**config.mk**
```make
export PLATFORM = ihp-sg13g2
export DESIGN_NAME = dff_bist_ctrl
export DESIGN_NICKNAME = d
export VERILOG_FILES = /design/src/rtl/dff_bist_pkg.sv /design/src/rtl/dff_bist_lfsr.sv /design/src/rtl/dff_bist_ctrl.sv
export SDC_FILE = /design/constraint.sdc
export NUM_CORES = 1
export LEC_CHECK = 0
export BUFFER_PORTS_ARGS = -buffer_cell sg13g2_buf_2
export CORE_MARGIN = 25
export CORE_UTILIZATION = 40
export DETAILED_ROUTE_END_ITERATION = 10
export PLACE_DENSITY_LB_ADDON = 0.2
export SLEW_MARGIN = 15
export SYNTH_ARGS = -nofsm -noshare
export SYNTH_HDL_FRONTEND = slang
export SYNTH_SLANG_ARGS = --single-unit
```
**constraint.sdc**
```tcl
create_clock -name clk -period 2.16 [get_ports clk]
set_clock_uncertainty 0.05 [all_clocks]
set_input_delay 0.324 -clock clk [delete_from_list [all_inputs] [get_ports clk]]
set_output_delay 0.324 -clock clk [all_outputs]
set_load 0.1 [all_outputs]
```
**src/rtl/dff_bist_pkg.sv**
```systemverilog
// Shared types and helpers for the D flip-flop self-test controller.
// Latency: n/a (package only).
// Backpressure: n/a (package only).
package dff_bist_pkg;

    typedef enum logic [2:0] {
        IDLE,
        RST,
        CHK,
        RUN,
        DRAIN,
        DONE
    } state_t;

    // Galois feedback mask for the 16-bit right-shifting stimulus LFSR.
    localparam logic [15:0] LFSR_TAPS    = 16'hB400;
    // Cycles spent after the last vector so the two-deep compare pipeline empties.
    localparam int          DRAIN_CYCLES = 2;

    function automatic logic [15:0] lfsr_next(input logic [15:0] cur);
        return (cur >> 1) ^ (cur[0] ? LFSR_TAPS : 16'h0000);
    endfunction

endpackage

```
**src/rtl/dff_bist_lfsr.sv**
```systemverilog
// 16-bit Galois LFSR stimulus source with load and advance enables.
// Latency: value reflects a load/advance one cycle after the enabling edge.
// Backpressure: none; state holds whenever advance is low.
//
// Ports:
//   clk      rising-edge clock
//   reset    synchronous active-low reset, loads seed
//   load     reload seed (priority over advance)
//   advance  step the LFSR by one position
//   seed     reload value; zero is replaced by 16'h0001 (all-zero locks up)
//   value    low OUT_W bits of the current LFSR state
module dff_bist_lfsr
    import dff_bist_pkg::*;
#(
    parameter int OUT_W = 16
) (
    input  logic             clk,
    input  logic             reset,
    input  logic             load,
    input  logic             advance,
    input  logic [15:0]      seed,
    output logic [OUT_W-1:0] value
);

    logic [15:0] lfsr_q;
    logic [15:0] seed_eff;

    assign seed_eff = (seed == 16'h0000) ? 16'h0001 : seed;

    always_ff @(posedge clk) begin
        if (!reset || load) begin
            lfsr_q <= seed_eff;
        end else if (advance) begin
            lfsr_q <= lfsr_next(lfsr_q);
        end
    end

    assign value = lfsr_q[OUT_W-1:0];

endmodule

```
**src/rtl/dff_bist_ctrl.sv**
```systemverilog
// Self-test controller: resets a DFF under test, drives NUM_TESTS LFSR vectors, checks q/qbar.
// Latency: done rises NUM_TESTS+4 cycles after the accepted start edge; compares lag dut_d by 2 edges.
// Backpressure: none; start is only sampled in IDLE or DONE and ignored while busy.
//
// Ports:
//   clk, reset (sync active-low)       clocking / reset
//   start                              begin a run (IDLE or DONE only)
//   dut_d, dut_reset                   registered drive to the DFF under test
//   dut_q, dut_qbar                    DFF outputs observed
//   busy, done, pass                   run status; pass valid while done
//   err_cnt, vec_cnt                   saturating mismatch count, vectors applied
//   first_fail, first_fail_vld         only with DFF_BIST_FIRST_FAIL_EN defined:
//                                      index of first failing vector (all-ones = reset check)
module dff_bist_ctrl
    import dff_bist_pkg::*;
#(
    parameter int          NUM_TESTS = 16,
    parameter int          CNT_W     = 8,
    parameter logic [15:0] SEED      = 16'hACE1
) (
    input  logic             clk,
    input  logic             reset,
    input  logic             start,
    output logic             dut_d,
    output logic             dut_reset,
    input  logic             dut_q,
    input  logic             dut_qbar,
    output logic             busy,
    output logic             done,
    output logic             pass,
    output logic [CNT_W-1:0] err_cnt,
`ifdef DFF_BIST_FIRST_FAIL_EN
    output logic [CNT_W-1:0] first_fail,
    output logic             first_fail_vld,
`endif
    output logic [CNT_W-1:0] vec_cnt
);

    localparam logic [CNT_W-1:0] LAST_VEC  = CNT_W'(NUM_TESTS - 1);
    localparam logic [CNT_W-1:0] CNT_MAX   = {CNT_W{1'b1}};
    localparam int               DRAIN_W   = (DRAIN_CYCLES > 1) ? $clog2(DRAIN_CYCLES) : 1;
    localparam logic [DRAIN_W-1:0] DRAIN_LAST = DRAIN_W'(DRAIN_CYCLES - 1);

    state_t             state;
    state_t             state_nxt;
    logic               accept;
    logic               lfsr_bit;
    logic [DRAIN_W-1:0] drain_cnt;

    // Expected-value pipeline: exp1 holds what the DFF should show once vld2 is set.
    logic               exp1;
    logic               vld1;
    logic               vld2;

    logic               chk_err;
    logic               run_err;
    logic               err_hit;

    dff_bist_lfsr #(
        .OUT_W (1)
    ) u_lfsr (
        .clk     (clk),
        .reset   (reset),
        .load    (accept),
        .advance (state == RUN),
        .seed    (SEED),
        .value   (lfsr_bit)
    );

    always_ff @(posedge clk) begin
        if (!reset) begin
            state <= IDLE;
        end else begin
            state <= state_nxt;
        end
    end

    always_comb begin
        state_nxt = state;
        accept    = 1'b0;
        case (state)
            IDLE: begin
                if (start) begin
                    accept    = 1'b1;
                    state_nxt = RST;
                end
            end
            RST:   state_nxt = CHK;
            CHK:   state_nxt = RUN;
            RUN: begin
                if (vec_cnt == LAST_VEC) begin
                    state_nxt = DRAIN;
                end
            end
            DRAIN: begin
                if (drain_cnt == DRAIN_LAST) begin
                    state_nxt = DONE;
                end
            end
            DONE: begin
                if (start) begin
                    accept    = 1'b1;
                    state_nxt = RST;
                end
            end
            default: state_nxt = IDLE;
        endcase
    end

    assign busy = (state == RST) || (state == CHK) || (state == RUN) || (state == DRAIN);
    assign done = (state == DONE);
    assign pass = done && (err_cnt == '0);

    // The DFF was reset during RST, so in CHK it must read q=0, qbar=1.
    // CHK and a valid pipeline compare never coincide, so one edge adds at most one error.
    assign chk_err = (state == CHK) && ((dut_q != 1'b0) || (dut_qbar != 1'b1));
    assign run_err = vld2 && ((dut_q != exp1) || (dut_qbar != ~dut_q));
    assign err_hit = chk_err || run_err;

    always_ff @(posedge clk) begin
        if (!reset) begin
            dut_d     <= 1'b0;
            dut_reset <= 1'b0;
            err_cnt   <= '0;
            vec_cnt   <= '0;
            drain_cnt <= '0;
            exp1      <= 1'b0;
            vld1      <= 1'b0;
            vld2      <= 1'b0;
        end else begin
            exp1      <= dut_d;
            vld1      <= (state == RUN);
            vld2      <= vld1;
            // High for exactly the RST cycle.
            dut_reset <= accept;
            drain_cnt <= (state == DRAIN) ? drain_cnt + 1'b1 : '0;

            if (accept) begin
                dut_d   <= 1'b0;
                err_cnt <= '0;
                vec_cnt <= '0;
            end else begin
                if (state == RST) begin
                    dut_d <= 1'b0;
                end else if (state == RUN) begin
                    dut_d   <= lfsr_bit;
                    vec_cnt <= vec_cnt + 1'b1;
                end
                if (err_hit && (err_cnt != CNT_MAX)) begin
                    err_cnt <= err_cnt + 1'b1;
                end
            end
        end
    end

`ifdef DFF_BIST_FIRST_FAIL_EN
    // Counts pipeline compares in this run, i.e. the index of the vector being checked.
    logic [CNT_W-1:0] cmp_idx;

    always_ff @(posedge clk) begin
        if (!reset) begin
            cmp_idx        <= '0;
            first_fail     <= '0;
            first_fail_vld <= 1'b0;
        end else if (accept) begin
            cmp_idx        <= '0;
            first_fail     <= '0;
            first_fail_vld <= 1'b0;
        end else begin
            if (vld2) begin
                cmp_idx <= cmp_idx + 1'b1;
            end
            if (err_hit && !first_fail_vld) begin
                first_fail_vld <= 1'b1;
                first_fail     <= chk_err ? CNT_MAX : cmp_idx;
            end
        end
    end
`endif

endmodule

```
==> summary.txt, run 1 <==
Outcome
  – Result of the run: complete, no violations

Yosys
  – Part of the Yosys area used for sequential elements: 0.531
  – Cells after synthesis: around 220
  – Post-synthesis instance area: 3780 um2
  – YS warnings: 1
  – Flip-flop and latch count after synthesis: 41
  – Count of distinct cell types in the synthesized netlist: 29
  – Mean post-synth cell area: ~17 um2

Global routing
  – Metal4 demand-to-capacity share in global routing: 0
  – Wire length of the first global-routing pass: 9860 um
  – Largest net degree at the start of global routing: 9
  – Vias in the first global route: roughly 1600
  – Peak-usage layer in the global routing report: Metal2
  – GR Metal2 Demand/Resource: 0.110
  – Number of antenna violations at the first check in global routing: 0
  – Metal3 track demand over resource: 0.0596
  – Total GRT Usage: 0.0408
  – GR Overflow Total: 0

Power and ir drop
  – Standby leakage power: 308 nW
  – Pwr Density: 395 nW/um2
  – Peak supply drop: 2.10 mV

Drt
  – Initial drt markers: 93
  – Routed wire length: just over 6000 um
  – Detailed-route wire length per cell: 20.1 um
  – # DRC: 0
  – Average vias per placed instance: 5.25
  – Number of iterations in the first detailed-routing pass: 4
  – DRT antenna net count: 0
  – Vias after detailed routing: 1608

Placed design
  – Dpl cell area: 4220 um2
  – RePlAce Congestion: 0.515
  – Post-DP HPWL: 4500 um
  – Number of port buffers: 25
  – DP Worst Slack: 0.737 ns

Worst setup path
  – Worst reg2reg path depth: 6
  – Required time at the endpoint of the critical path: 1.79 ns
  – Max FO, Critical Path: 7
  – Type of the setup path with the least slack: flip-flop to primary output
  – R2R Path Start: state[1]
  – WP data arrival: approximately 1.2 ns
  – Element type at the critical path end: primary output
  – Worst reg2reg path endpoint: err_cnt[0]
  – Startpoint kind of the worst setup timing path: flip-flop
  – Slack of the worst reg-to-reg path: 0.76 ns

Layout
  – Post-synthesis to final-layout area growth: 15.9%
  – Layout fillers: ~560
  – Area of the multi-input gates: around 1500 um2
  – Antenna diodes: 0
  – Register cell area after layout: 2010 um2
  – Top library cells by usage in the layout, fill and taps aside: dfrbpq_1, tiehi, nand2_1, nor2_1, buf_2
  – Final design instance area without fill: 4390 um2
  – Ratio of cells with drive above 1 in the final layout: 0.118
  – Number of nets at the end of the flow: about 310

Worst hold path
  – Worst Hold Path EP: vld2
  – Hold path cells: 1
  – Startpoint of the tightest hold check path: vld1
  – Tightest Hold Check Type: flip-flop to flip-flop

Floorplanning
  – Die footprint: 21700 um2
  – Total I/O pin count: 26
  – Die span in y: between 100 and 150 um
  – Horizontal die dimension: 147 um
  – FP Rows: 25
  – Effective utilization at floorplan: 0.415
  – Number of tap cells added at floorplan: 0
  – Standard cell core area: 9120 um2

STA
  – Time the worst path needs with I/O delays and setup: 1.54 ns
  – Final Setup Violations: 0
  – Transition time at the pin with the least slew margin: 0.367 ns
  – Worst hold-check slack: 0.223 ns
  – Share of the cycle needed by the critical path after routing: 0.712
  – Max-fanout violation count: 0
  – Maximum achievable frequency: about 0.65 GHz
  – Max-slew violation total from the final report: 0
  – Unrepaired setup endpoints after global routing: false
  – Max-slew headroom at the worst pin: 0.853
  – Number of hold violations in the final report: 0
  – Final Worst Setup Slack: 0.621 ns
  – Total negative slack: 0 ns

Clock tree
  – CTS sink count: 41
  – Clock tree from TritonCTS: done
  – Clock latency at the later pin of the worst-skew pair: 0.23 ns
  – Cell at the root of the clock tree: buf_4
  – Maximum buffer depth of the clock tree: 2
  – Post-CTS sizing: 0
  – Number of H-tree branching levels: 3
  – CTS buffer count: 9
  – Hold-fix buffers at CTS: 0
  – Clock slew seen by the registers of the worst setup and hold paths: 0.04 ns
  – Post-CTS Repair Setup Buffers: 0

Flow run
  – Count of max-cap constraint violations: 0
[kinds of logic after synthesis]
| group | synth area share |
|---|---|
| AND/OR/NAND/NOR | 0.259 |
| flip-flops | 0.531 |
| buffers and inverters | 0.0657 |
| AO/OA/AOI/OAI | 0.0604 |
| XOR/XNOR | 0.0576 |
| multiplexers | 0.0240 |
| other | 0.00192 |
[state kept, by name, indices dropped and copies added (netlist names)]
name	flops
err_cnt	8
drain_cnt	1
dut_d	1
vld1	1
vec_cnt	8
u_lfsr.lfsr_q	16
dut_reset	1
vld2	1
exp1	1
state	3
[synth_stat cells]
cell,n,area [um2]
buf_8,3,70.8
a21oi_2,1,14.5
xor2_1,4,58.1
nand2b_1,3,27.2
o21ai_1,7,63.5
dfrbpq_1,41,2010
or3_1,2,25.4
nand3_1,9,81.6
nand4_1,2,21.8
a221oi_1,2,29.0
inv_1,13,70.8
nand3b_1,2,25.4
nor3_1,6,54.4
nor2_2,1,10.9
and3_1,2,25.4
nand2_1,36,261
xnor2_1,11,160
nor2_1,27,196
and2_1,9,81.6
buf_4,5,72.6
mux2_1,5,90.7
nor2b_1,2,18.1
a21oi_1,11,99.8
tiehi,1,7.26
nor4_1,10,109
and4_1,3,43.5
buf_2,3,27.2
buf_1,1,7.26
a22oi_1,2,21.7
[area by class of cell]
class | instances | share of cell area
inverters | 13 | 0.0161
clock buffers | 9 | 0.0298
tie cells | 41 | 0.0679
clock inverters | 7 | 0.00869
repair buffers | 38 | 0.0732
multi-input cells | 157 | 0.346
flip-flops and latches | 41 | 0.458
[worst max path at each step]
stage | start | to | slack, ns | cells after the start
2_1_floorplan | state[2] | pass | 0.54 | 4
3_3_place_gp | reset | err_cnt[1] | 0.74 | 6
3_5_place_dp | start | err_cnt[2] | 0.74 | 6
4_1_cts | state[1] | pass | 0.60 | 5
5_1_grt | state[1] | pass | 0.52 | 5
6_report | state[1] | pass | 0.62 | 5
[per-stage QoR]
step / total power [mW] / instances / util
after floorplan: 1.37 / 264 / -
after global placement: 1.40 / 290 / 0.462
after detailed placement: 1.40 / 290 / 0.462
after CTS: 1.75 / 306 / 0.481
after global routing: 1.82 / 306 / 0.481
final: 1.73 / 306 / 0.481
[worst max-delay path, cell delays in order (launching register included)]
cell and delay [ns]:
dfrbpq_1 0.21, buf_1 0.14, nor2b_1 0.12, and2_1 0.13, and3_1 0.12, buf_2 0.22
[per-layer routing]
metal   vias to the layer above  routed length, um
Metal2                      686               3480
Metal5                        -                  3
Metal1                      894                  -
Metal3                       26               2560
Metal4                        2                118
[power breakdown]
part | internal [mW] | switching (mW) | total (mW)
Clock | 0.163 | 0.184 | 0.348
Combinational | 0.0839 | 0.210 | 0.294
Sequential | 1.07 | 0.0250 | 1.09
Power figures use the tool's default switching activity.
==> run 2: changes to the inputs <==
clock period = 1.5 ns   (was 2.16 ns; I/O delays follow)
==> summary.txt, run 2 (synthesis results as in run 1) <==
STA
  – Unrepaired setup endpoints after global routing: false (unchanged)
  – Time the worst path needs with I/O delays and setup: 1.37 ns
  – Transition time at the pin with the least slew margin: 0.371 ns (was 0.367 ns)
  – Max-slew violation total from the final report: 0 (unchanged)
  – Final Setup Violations: 0 (unchanged)
  – Share of the cycle needed by the critical path after routing: 0.915
  – Final Worst Setup Slack: 0.127 ns (was 0.621 ns)
  – Worst hold-check slack: 0.147 ns (was 0.223 ns)
  – Max-slew headroom at the worst pin: 0.852 (was 0.853)
  – Max-fanout violation count: 0 (unchanged)
  – Maximum achievable frequency: 0.728 GHz
  – Total negative slack: 0 ns (unchanged)
  – Number of hold violations in the final report: 0 (unchanged)

Global routing
  – Largest net degree at the start of global routing: 9 (unchanged)
  – Wire length of the first global-routing pass: 10100 um (was 9860 um)
  – Number of antenna violations at the first check in global routing: 0 (unchanged)
  – GR Overflow Total: 0 (unchanged)
  – Vias in the first global route: 1598 (was 1619)
  – Total GRT Usage: 0.0419 (was 0.0408)

Worst setup path
  – Worst reg2reg path depth: 4 (was 6)
  – Slack of the worst reg-to-reg path: 0.27 ns (was 0.76 ns)
  – Critical-path cell with the highest stage delay: dfrbpq_1 (was buf_2)
  – WP data arrival: 1.10 ns (was 1.16 ns)
  – Startpoint kind of the worst setup timing path: flip-flop (unchanged)
  – Type of the setup path with the least slack: flip-flop to primary output (unchanged)
  – Top delay family on crit path: simple AND/OR/NAND/NOR gates (unchanged)
  – Critical path buffers and inverters: 1 (was 2)
  – Series of cell instances along the critical path: nor4_1 > and3_2 > buf_4 (was buf_1 > nor2b_1 > and2_1 > and3_1 > buf_2)
  – Delay contributed by the slowest stage of the critical path: 0.25 ns (was 0.22 ns)
  – Element type at the critical path end: primary output (unchanged)
  – Required time at the endpoint of the critical path: 1.22 ns (was 1.79 ns)
  – Worst reg2reg path endpoint: err_cnt[1] (was err_cnt[0])
  – Max FO, Critical Path: 8 (was 7)
  – R2R Path Start: state[1] (unchanged)

Flow run
  – Count of max-cap constraint violations: 0 (unchanged)

Drt
  – Vias after detailed routing: 1617 (was 1608)
  – DRT antenna net count: 0 (unchanged)
  – Detailed-route wire length per cell: 19.9 um (was 20.1 um)
  – Number of iterations in the first detailed-routing pass: 4 (unchanged)
  – # DRC: 0 (unchanged)
  – Routed wire length: 6150 um (was 6160 um)
  – Average vias per placed instance: 5.23 (was 5.25)
  – Initial drt markers: 86 (was 93)

Floorplanning
  – Standard cell core area: 9120 um2 (unchanged)
  – Total I/O pin count: 26 (unchanged)
  – Effective utilization at floorplan: 0.415 (unchanged)
  – Die span in y: 147 um (unchanged)
  – FP Rows: 25 (unchanged)
  – Die footprint: 21700 um2 (unchanged)
  – Number of tap cells added at floorplan: 0 (unchanged)
  – Horizontal die dimension: 147 um (unchanged)

Clock tree
  – CTS sink count: 41 (unchanged)
  – Maximum buffer depth of the clock tree: 2 (unchanged)
  – CTS buffer count: 9 (unchanged)
  – Clock latency at the later pin of the worst-skew pair: 0.23 ns (about the same)
  – Post-CTS Repair Setup Buffers: 0 (unchanged)
  – Post-CTS sizing: 0 (unchanged)
  – Clock tree from TritonCTS: done (unchanged)
  – Clock slew seen by the registers of the worst setup and hold paths: 0.04 ns (about the same)
  – Cell at the root of the clock tree: buf_4 (unchanged)
  – Hold-fix buffers at CTS: 0 (unchanged)
  – Number of H-tree branching levels: 3 (unchanged)

Placed design
  – RePlAce Congestion: 0.512 (was 0.515)
  – Post-DP HPWL: 4680 um (was 4500 um)
  – DP Worst Slack: 0.261 ns (was 0.737 ns)
  – Number of port buffers: 25 (unchanged)

Power and ir drop
  – Tot Pwr: 2.50 mW (was 1.73 mW)
  – Pwr Density: 566 nW/um2 (was 395 nW/um2)
  – Peak supply drop: 4.59 mV (was 2.10 mV)
  – Standby leakage power: 303 nW (was 308 nW)

Layout
  – Top register by number of flip-flops: u_lfsr.lfsr_q (unchanged)
  – Max reg flops: 16 (unchanged)
  – Area of the multi-input gates: 1520 um2 (about the same)
  – Post-synthesis to final-layout area growth: 16.7% (was 15.9%)
  – Number of nets at the end of the flow: 309 (was 306)
  – Layout fillers: 571 (was 559)
  – Biggest regs: u_lfsr.lfsr_q: 16 flops, err_cnt: 8 flops, vec_cnt: 8 flops (unchanged)
  – Antenna diodes: 0 (unchanged)
  – Register cell area after layout: 2010 um2 (unchanged)
  – Ratio of cells with drive above 1 in the final layout: 0.123 (was 0.118)
  – Top library cells by usage in the layout, fill and taps aside: dfrbpq_1, tiehi, nand2_1, nor2_1, buf_2 (unchanged)

Worst hold path
  – Worst Hold Path EP: state[1] (was vld2)
  – Startpoint of the tightest hold check path: reset (was vld1)
  – Hold path cells: 3 (was 1)
  – Tightest Hold Check Type: primary input to flip-flop (was flip-flop to flip-flop)

Outcome
  – Result of the run: complete, no violations (unchanged)
## run 2: cell count changes in the layout (fill, tap and decap cells not counted)
cell     delta
buf_1       +3
and3_1      -1
and3_2      +1
buf_2       -1
nor2b_2     +1
nor2b_1     -1
buf_4       +1
## run 2: cell type report
type                            count  share of cell area
Clock buffer                        9              0.0296
Clock inverter                      7             0.00863
Inverter                           13              0.0160
Multi-Input combinational cell    157               0.345
Sequential cell                    41               0.455
Tie cell                           41              0.0674
Timing Repair Buffer               41              0.0789
## run 2: metal layers
layer | GRT usage | up-vias | wire [um]
Metal1 | - | 901 | -
Metal2 | 0.108 | 708 | 3400
Metal3 | 0.0646 | 8 | 2730
Metal4 | 0 | 0 | 17
Metal5 | 0 | - | 0
## run 2: worst register-to-register path: cells and delay by family (launching register included)
family / cells / stage delay (ns)
muxes: 1 / 0.20
and+or+nand+nor: 1 / 0.24
buffers and inverters: 1 / 0.15
DFF: 1 / 0.24
AOI/OAI and AO/OA: 1 / 0.25
## run 2: power breakdown
part | internal (mW) | switching [mW]
Sequential | 1.53 | 0.0409
Combinational | 0.126 | 0.302
Clock | 0.234 | 0.261
## run 2: how the worst max path moves through the flow
stage	cells past startpoint	slack, ns	startpoint	endpoint
finish	3	0.13	err_cnt[0]	pass
CTS	5	0.03	state[1]	pass
global route	5	0.02	state[1]	pass
floorplan	4	0.06	state[2]	pass
global placement	5	0.28	state[2]	u_lfsr.lfsr_q[11]
detailed placement	5	0.26	state[2]	u_lfsr.lfsr_q[11]
## run 2: through the flow
stage                     utilization  cells  instance area, um2
final                           0.484    309                4420
after global routing            0.484    309                4420
after floorplan                     -    264                4070
after CTS                       0.483    309                4410
after global placement          0.465    293                4240
after detailed placement        0.465    293                4240
==> run 3: changes to the inputs <==
PLACE_DENSITY = 0.56   (was default)
PLACE_DENSITY_LB_ADDON = default   (was 0.2)
==> summary.txt, run 3 (synthesis results as in run 1) <==
Placed design
  – Number of port buffers: 25 (unchanged)
  – RePlAce Congestion: 0.522 (was 0.512)
  – Dpl cell area: 4230 um2 (was 4240 um2)
  – Post-DP HPWL: 4440 um (was 4680 um)

Drt
  – Number of iterations in the first detailed-routing pass: 4 (unchanged)
  – Routed wire length: 6050 um (was 6150 um)
  – Average vias per placed instance: 5.20 (was 5.23)
  – Initial drt markers: 90 (was 86)
  – DRT antenna net count: 0 (unchanged)
  – Detailed-route wire length per cell: 19.6 um (was 19.9 um)
  – Vias after detailed routing: 1601 (was 1617)
  – # DRC: 0 (unchanged)

Layout
  – Final design instance area without fill: 4410 um2 (was 4420 um2)
  – Top register by number of flip-flops: u_lfsr.lfsr_q (unchanged)
  – Biggest regs: u_lfsr.lfsr_q: 16 flops, err_cnt: 8 flops, vec_cnt: 8 flops (unchanged)
  – Number of nets at the end of the flow: 308 (was 309)
  – Post-synthesis to final-layout area growth: 16.5% (was 16.7%)
  – Ratio of cells with drive above 1 in the final layout: 0.123 (about the same)
  – Top library cells by usage in the layout, fill and taps aside: dfrbpq_1, tiehi, nand2_1, nor2_1, buf_2 (unchanged)
  – Layout fillers: 576 (was 571)
  – Max reg flops: 16 (unchanged)
  – Antenna diodes: 0 (unchanged)

Worst setup path
  – Required time at the endpoint of the critical path: 1.22 ns (about the same)
  – Delay contributed by the slowest stage of the critical path: 0.26 ns (was 0.25 ns)
  – WP data arrival: 1.10 ns (about the same)
  – Type of the setup path with the least slack: flip-flop to primary output (unchanged)
  – Max FO, Critical Path: 6 (was 8)
  – Slack of the worst reg-to-reg path: 0.25 ns (was 0.27 ns)
  – Startpoint kind of the worst setup timing path: flip-flop (unchanged)
  – Element type at the critical path end: primary output (unchanged)
  – Critical-path cell with the highest stage delay: dfrbpq_1 (unchanged)
  – Series of cell instances along the critical path: buf_1 > and2_1 > and3_2 > buf_4 (was nor4_1 > and3_2 > buf_4)

Floorplanning
  – Die span in y: 147 um (unchanged)
  – Die footprint: 21700 um2 (unchanged)
  – Horizontal die dimension: 147 um (unchanged)
  – Standard cell core area: 9120 um2 (unchanged)
  – Total I/O pin count: 26 (unchanged)
  – FP Rows: 25 (unchanged)
  – Effective utilization at floorplan: 0.415 (unchanged)
  – Number of tap cells added at floorplan: 0 (unchanged)

Clock tree
  – CTS buffer count: 9 (unchanged)
  – Cell at the root of the clock tree: buf_4 (unchanged)
  – Clock tree from TritonCTS: done (unchanged)
  – Clock slew seen by the registers of the worst setup and hold paths: 0.05 ns (was 0.04 ns)
  – Maximum buffer depth of the clock tree: 2 (unchanged)
  – Hold-fix buffers at CTS: 0 (unchanged)
  – Number of H-tree branching levels: 3 (unchanged)
  – CTS sink count: 41 (unchanged)
  – Clock latency at the later pin of the worst-skew pair: 0.23 ns (about the same)

STA
  – Share of the cycle needed by the critical path after routing: 0.915 (about the same)
  – Max-fanout violation count: 0 (unchanged)
  – Max-slew headroom at the worst pin: 0.866 (was 0.852)
  – Time the worst path needs with I/O delays and setup: 1.37 ns (about the same)
  – Max-slew violation total from the final report: 0 (unchanged)
  – Maximum achievable frequency: 0.729 GHz (was 0.728 GHz)
  – Number of hold violations in the final report: 0 (unchanged)
  – Transition time at the pin with the least slew margin: 0.336 ns (was 0.371 ns)
  – Worst hold-check slack: 0.145 ns (was 0.147 ns)
  – Final Setup Violations: 0 (unchanged)
  – Total negative slack: 0 ns (unchanged)
  – Unrepaired setup endpoints after global routing: false (unchanged)

Global routing
  – GR Overflow Total: 0 (unchanged)
  – Vias in the first global route: 1610 (was 1598)
  – Number of antenna violations at the first check in global routing: 0 (unchanged)
  – Wire length of the first global-routing pass: 9710 um (was 10100 um)
  – Total GRT Usage: 0.0403 (was 0.0419)
  – Largest net degree at the start of global routing: 9 (unchanged)

Power and ir drop
  – Tot Pwr: 2.50 mW (about the same)
  – Pwr Density: 566 nW/um2 (about the same)
  – Standby leakage power: 301 nW (was 303 nW)
  – Peak supply drop: 8.12 mV (was 4.59 mV)

Flow run
  – Count of max-cap constraint violations: 0 (unchanged)

Worst hold path
  – Tightest Hold Check Type: primary input to flip-flop (unchanged)

Outcome
  – Result of the run: complete, no violations (unchanged)
-- run 3: routing by layer --
metal | vias up | GRT usage | wire [um]
Metal5 | - | 0 | 0
Metal4 | 0 | 0 | 55
Metal3 | 12 | 0.0631 | 2650
Metal1 | 902 | - | -
Metal2 | 687 | 0.103 | 3340
-- run 3: timing repair --
action / CTS / global route
gates resized for setup: 0 / 1
setup buffers: 0 / 0
endpoints found under the setup margin: 0 / 1
-- run 3: worst paths after layout --
kind,from,endpoint,cells past startpoint
hold reg to reg,vld1,vld2,1
hold / removal,reset,state[2],2
setup / recovery,state[0],pass,4
setup reg to reg,state[2],vec_cnt[3],6
-- run 3: layout make-up --
type	instances	area [um2]	area share
clock buffers	9	131	0.0296
clock inverters	7	38.1	0.00865
inverters	13	70.8	0.0161
multi-input cells	157	1520	0.345
flip-flops and latches	41	2010	0.456
tie cells	41	298	0.0675
repair buffers	40	343	0.0778
-- run 3: stage by stage --
| stage | instances | util | setup slack (ns) |
|---|---|---|---|
| 2_1_floorplan | 264 | - | 0.0577 |
| 3_3_place_gp | 292 | 0.464 | 0.267 |
| 3_5_place_dp | 292 | 0.464 | 0.264 |
| 4_1_cts | 308 | 0.483 | 0.0519 |
| 5_1_grt | 308 | 0.483 | 0.0185 |
| 6_report | 308 | 0.483 | 0.128 |
-- run 3: worst max-delay path, delay by kind of cell (launching register included) --
kind / cells / cell delay [ns]
flip-flops: 1 / 0.26
AND/OR/NAND/NOR: 2 / 0.28
buffers and inverters: 2 / 0.33
-- run 3: power breakdown --
part / switching, mW / internal (mW) / total (mW)
combinational: 0.297 / 0.124 / 0.421
clock: 0.263 / 0.234 / 0.498
sequential: 0.0437 / 1.53 / 1.58
total: 0.603 / 1.89 / 2.50
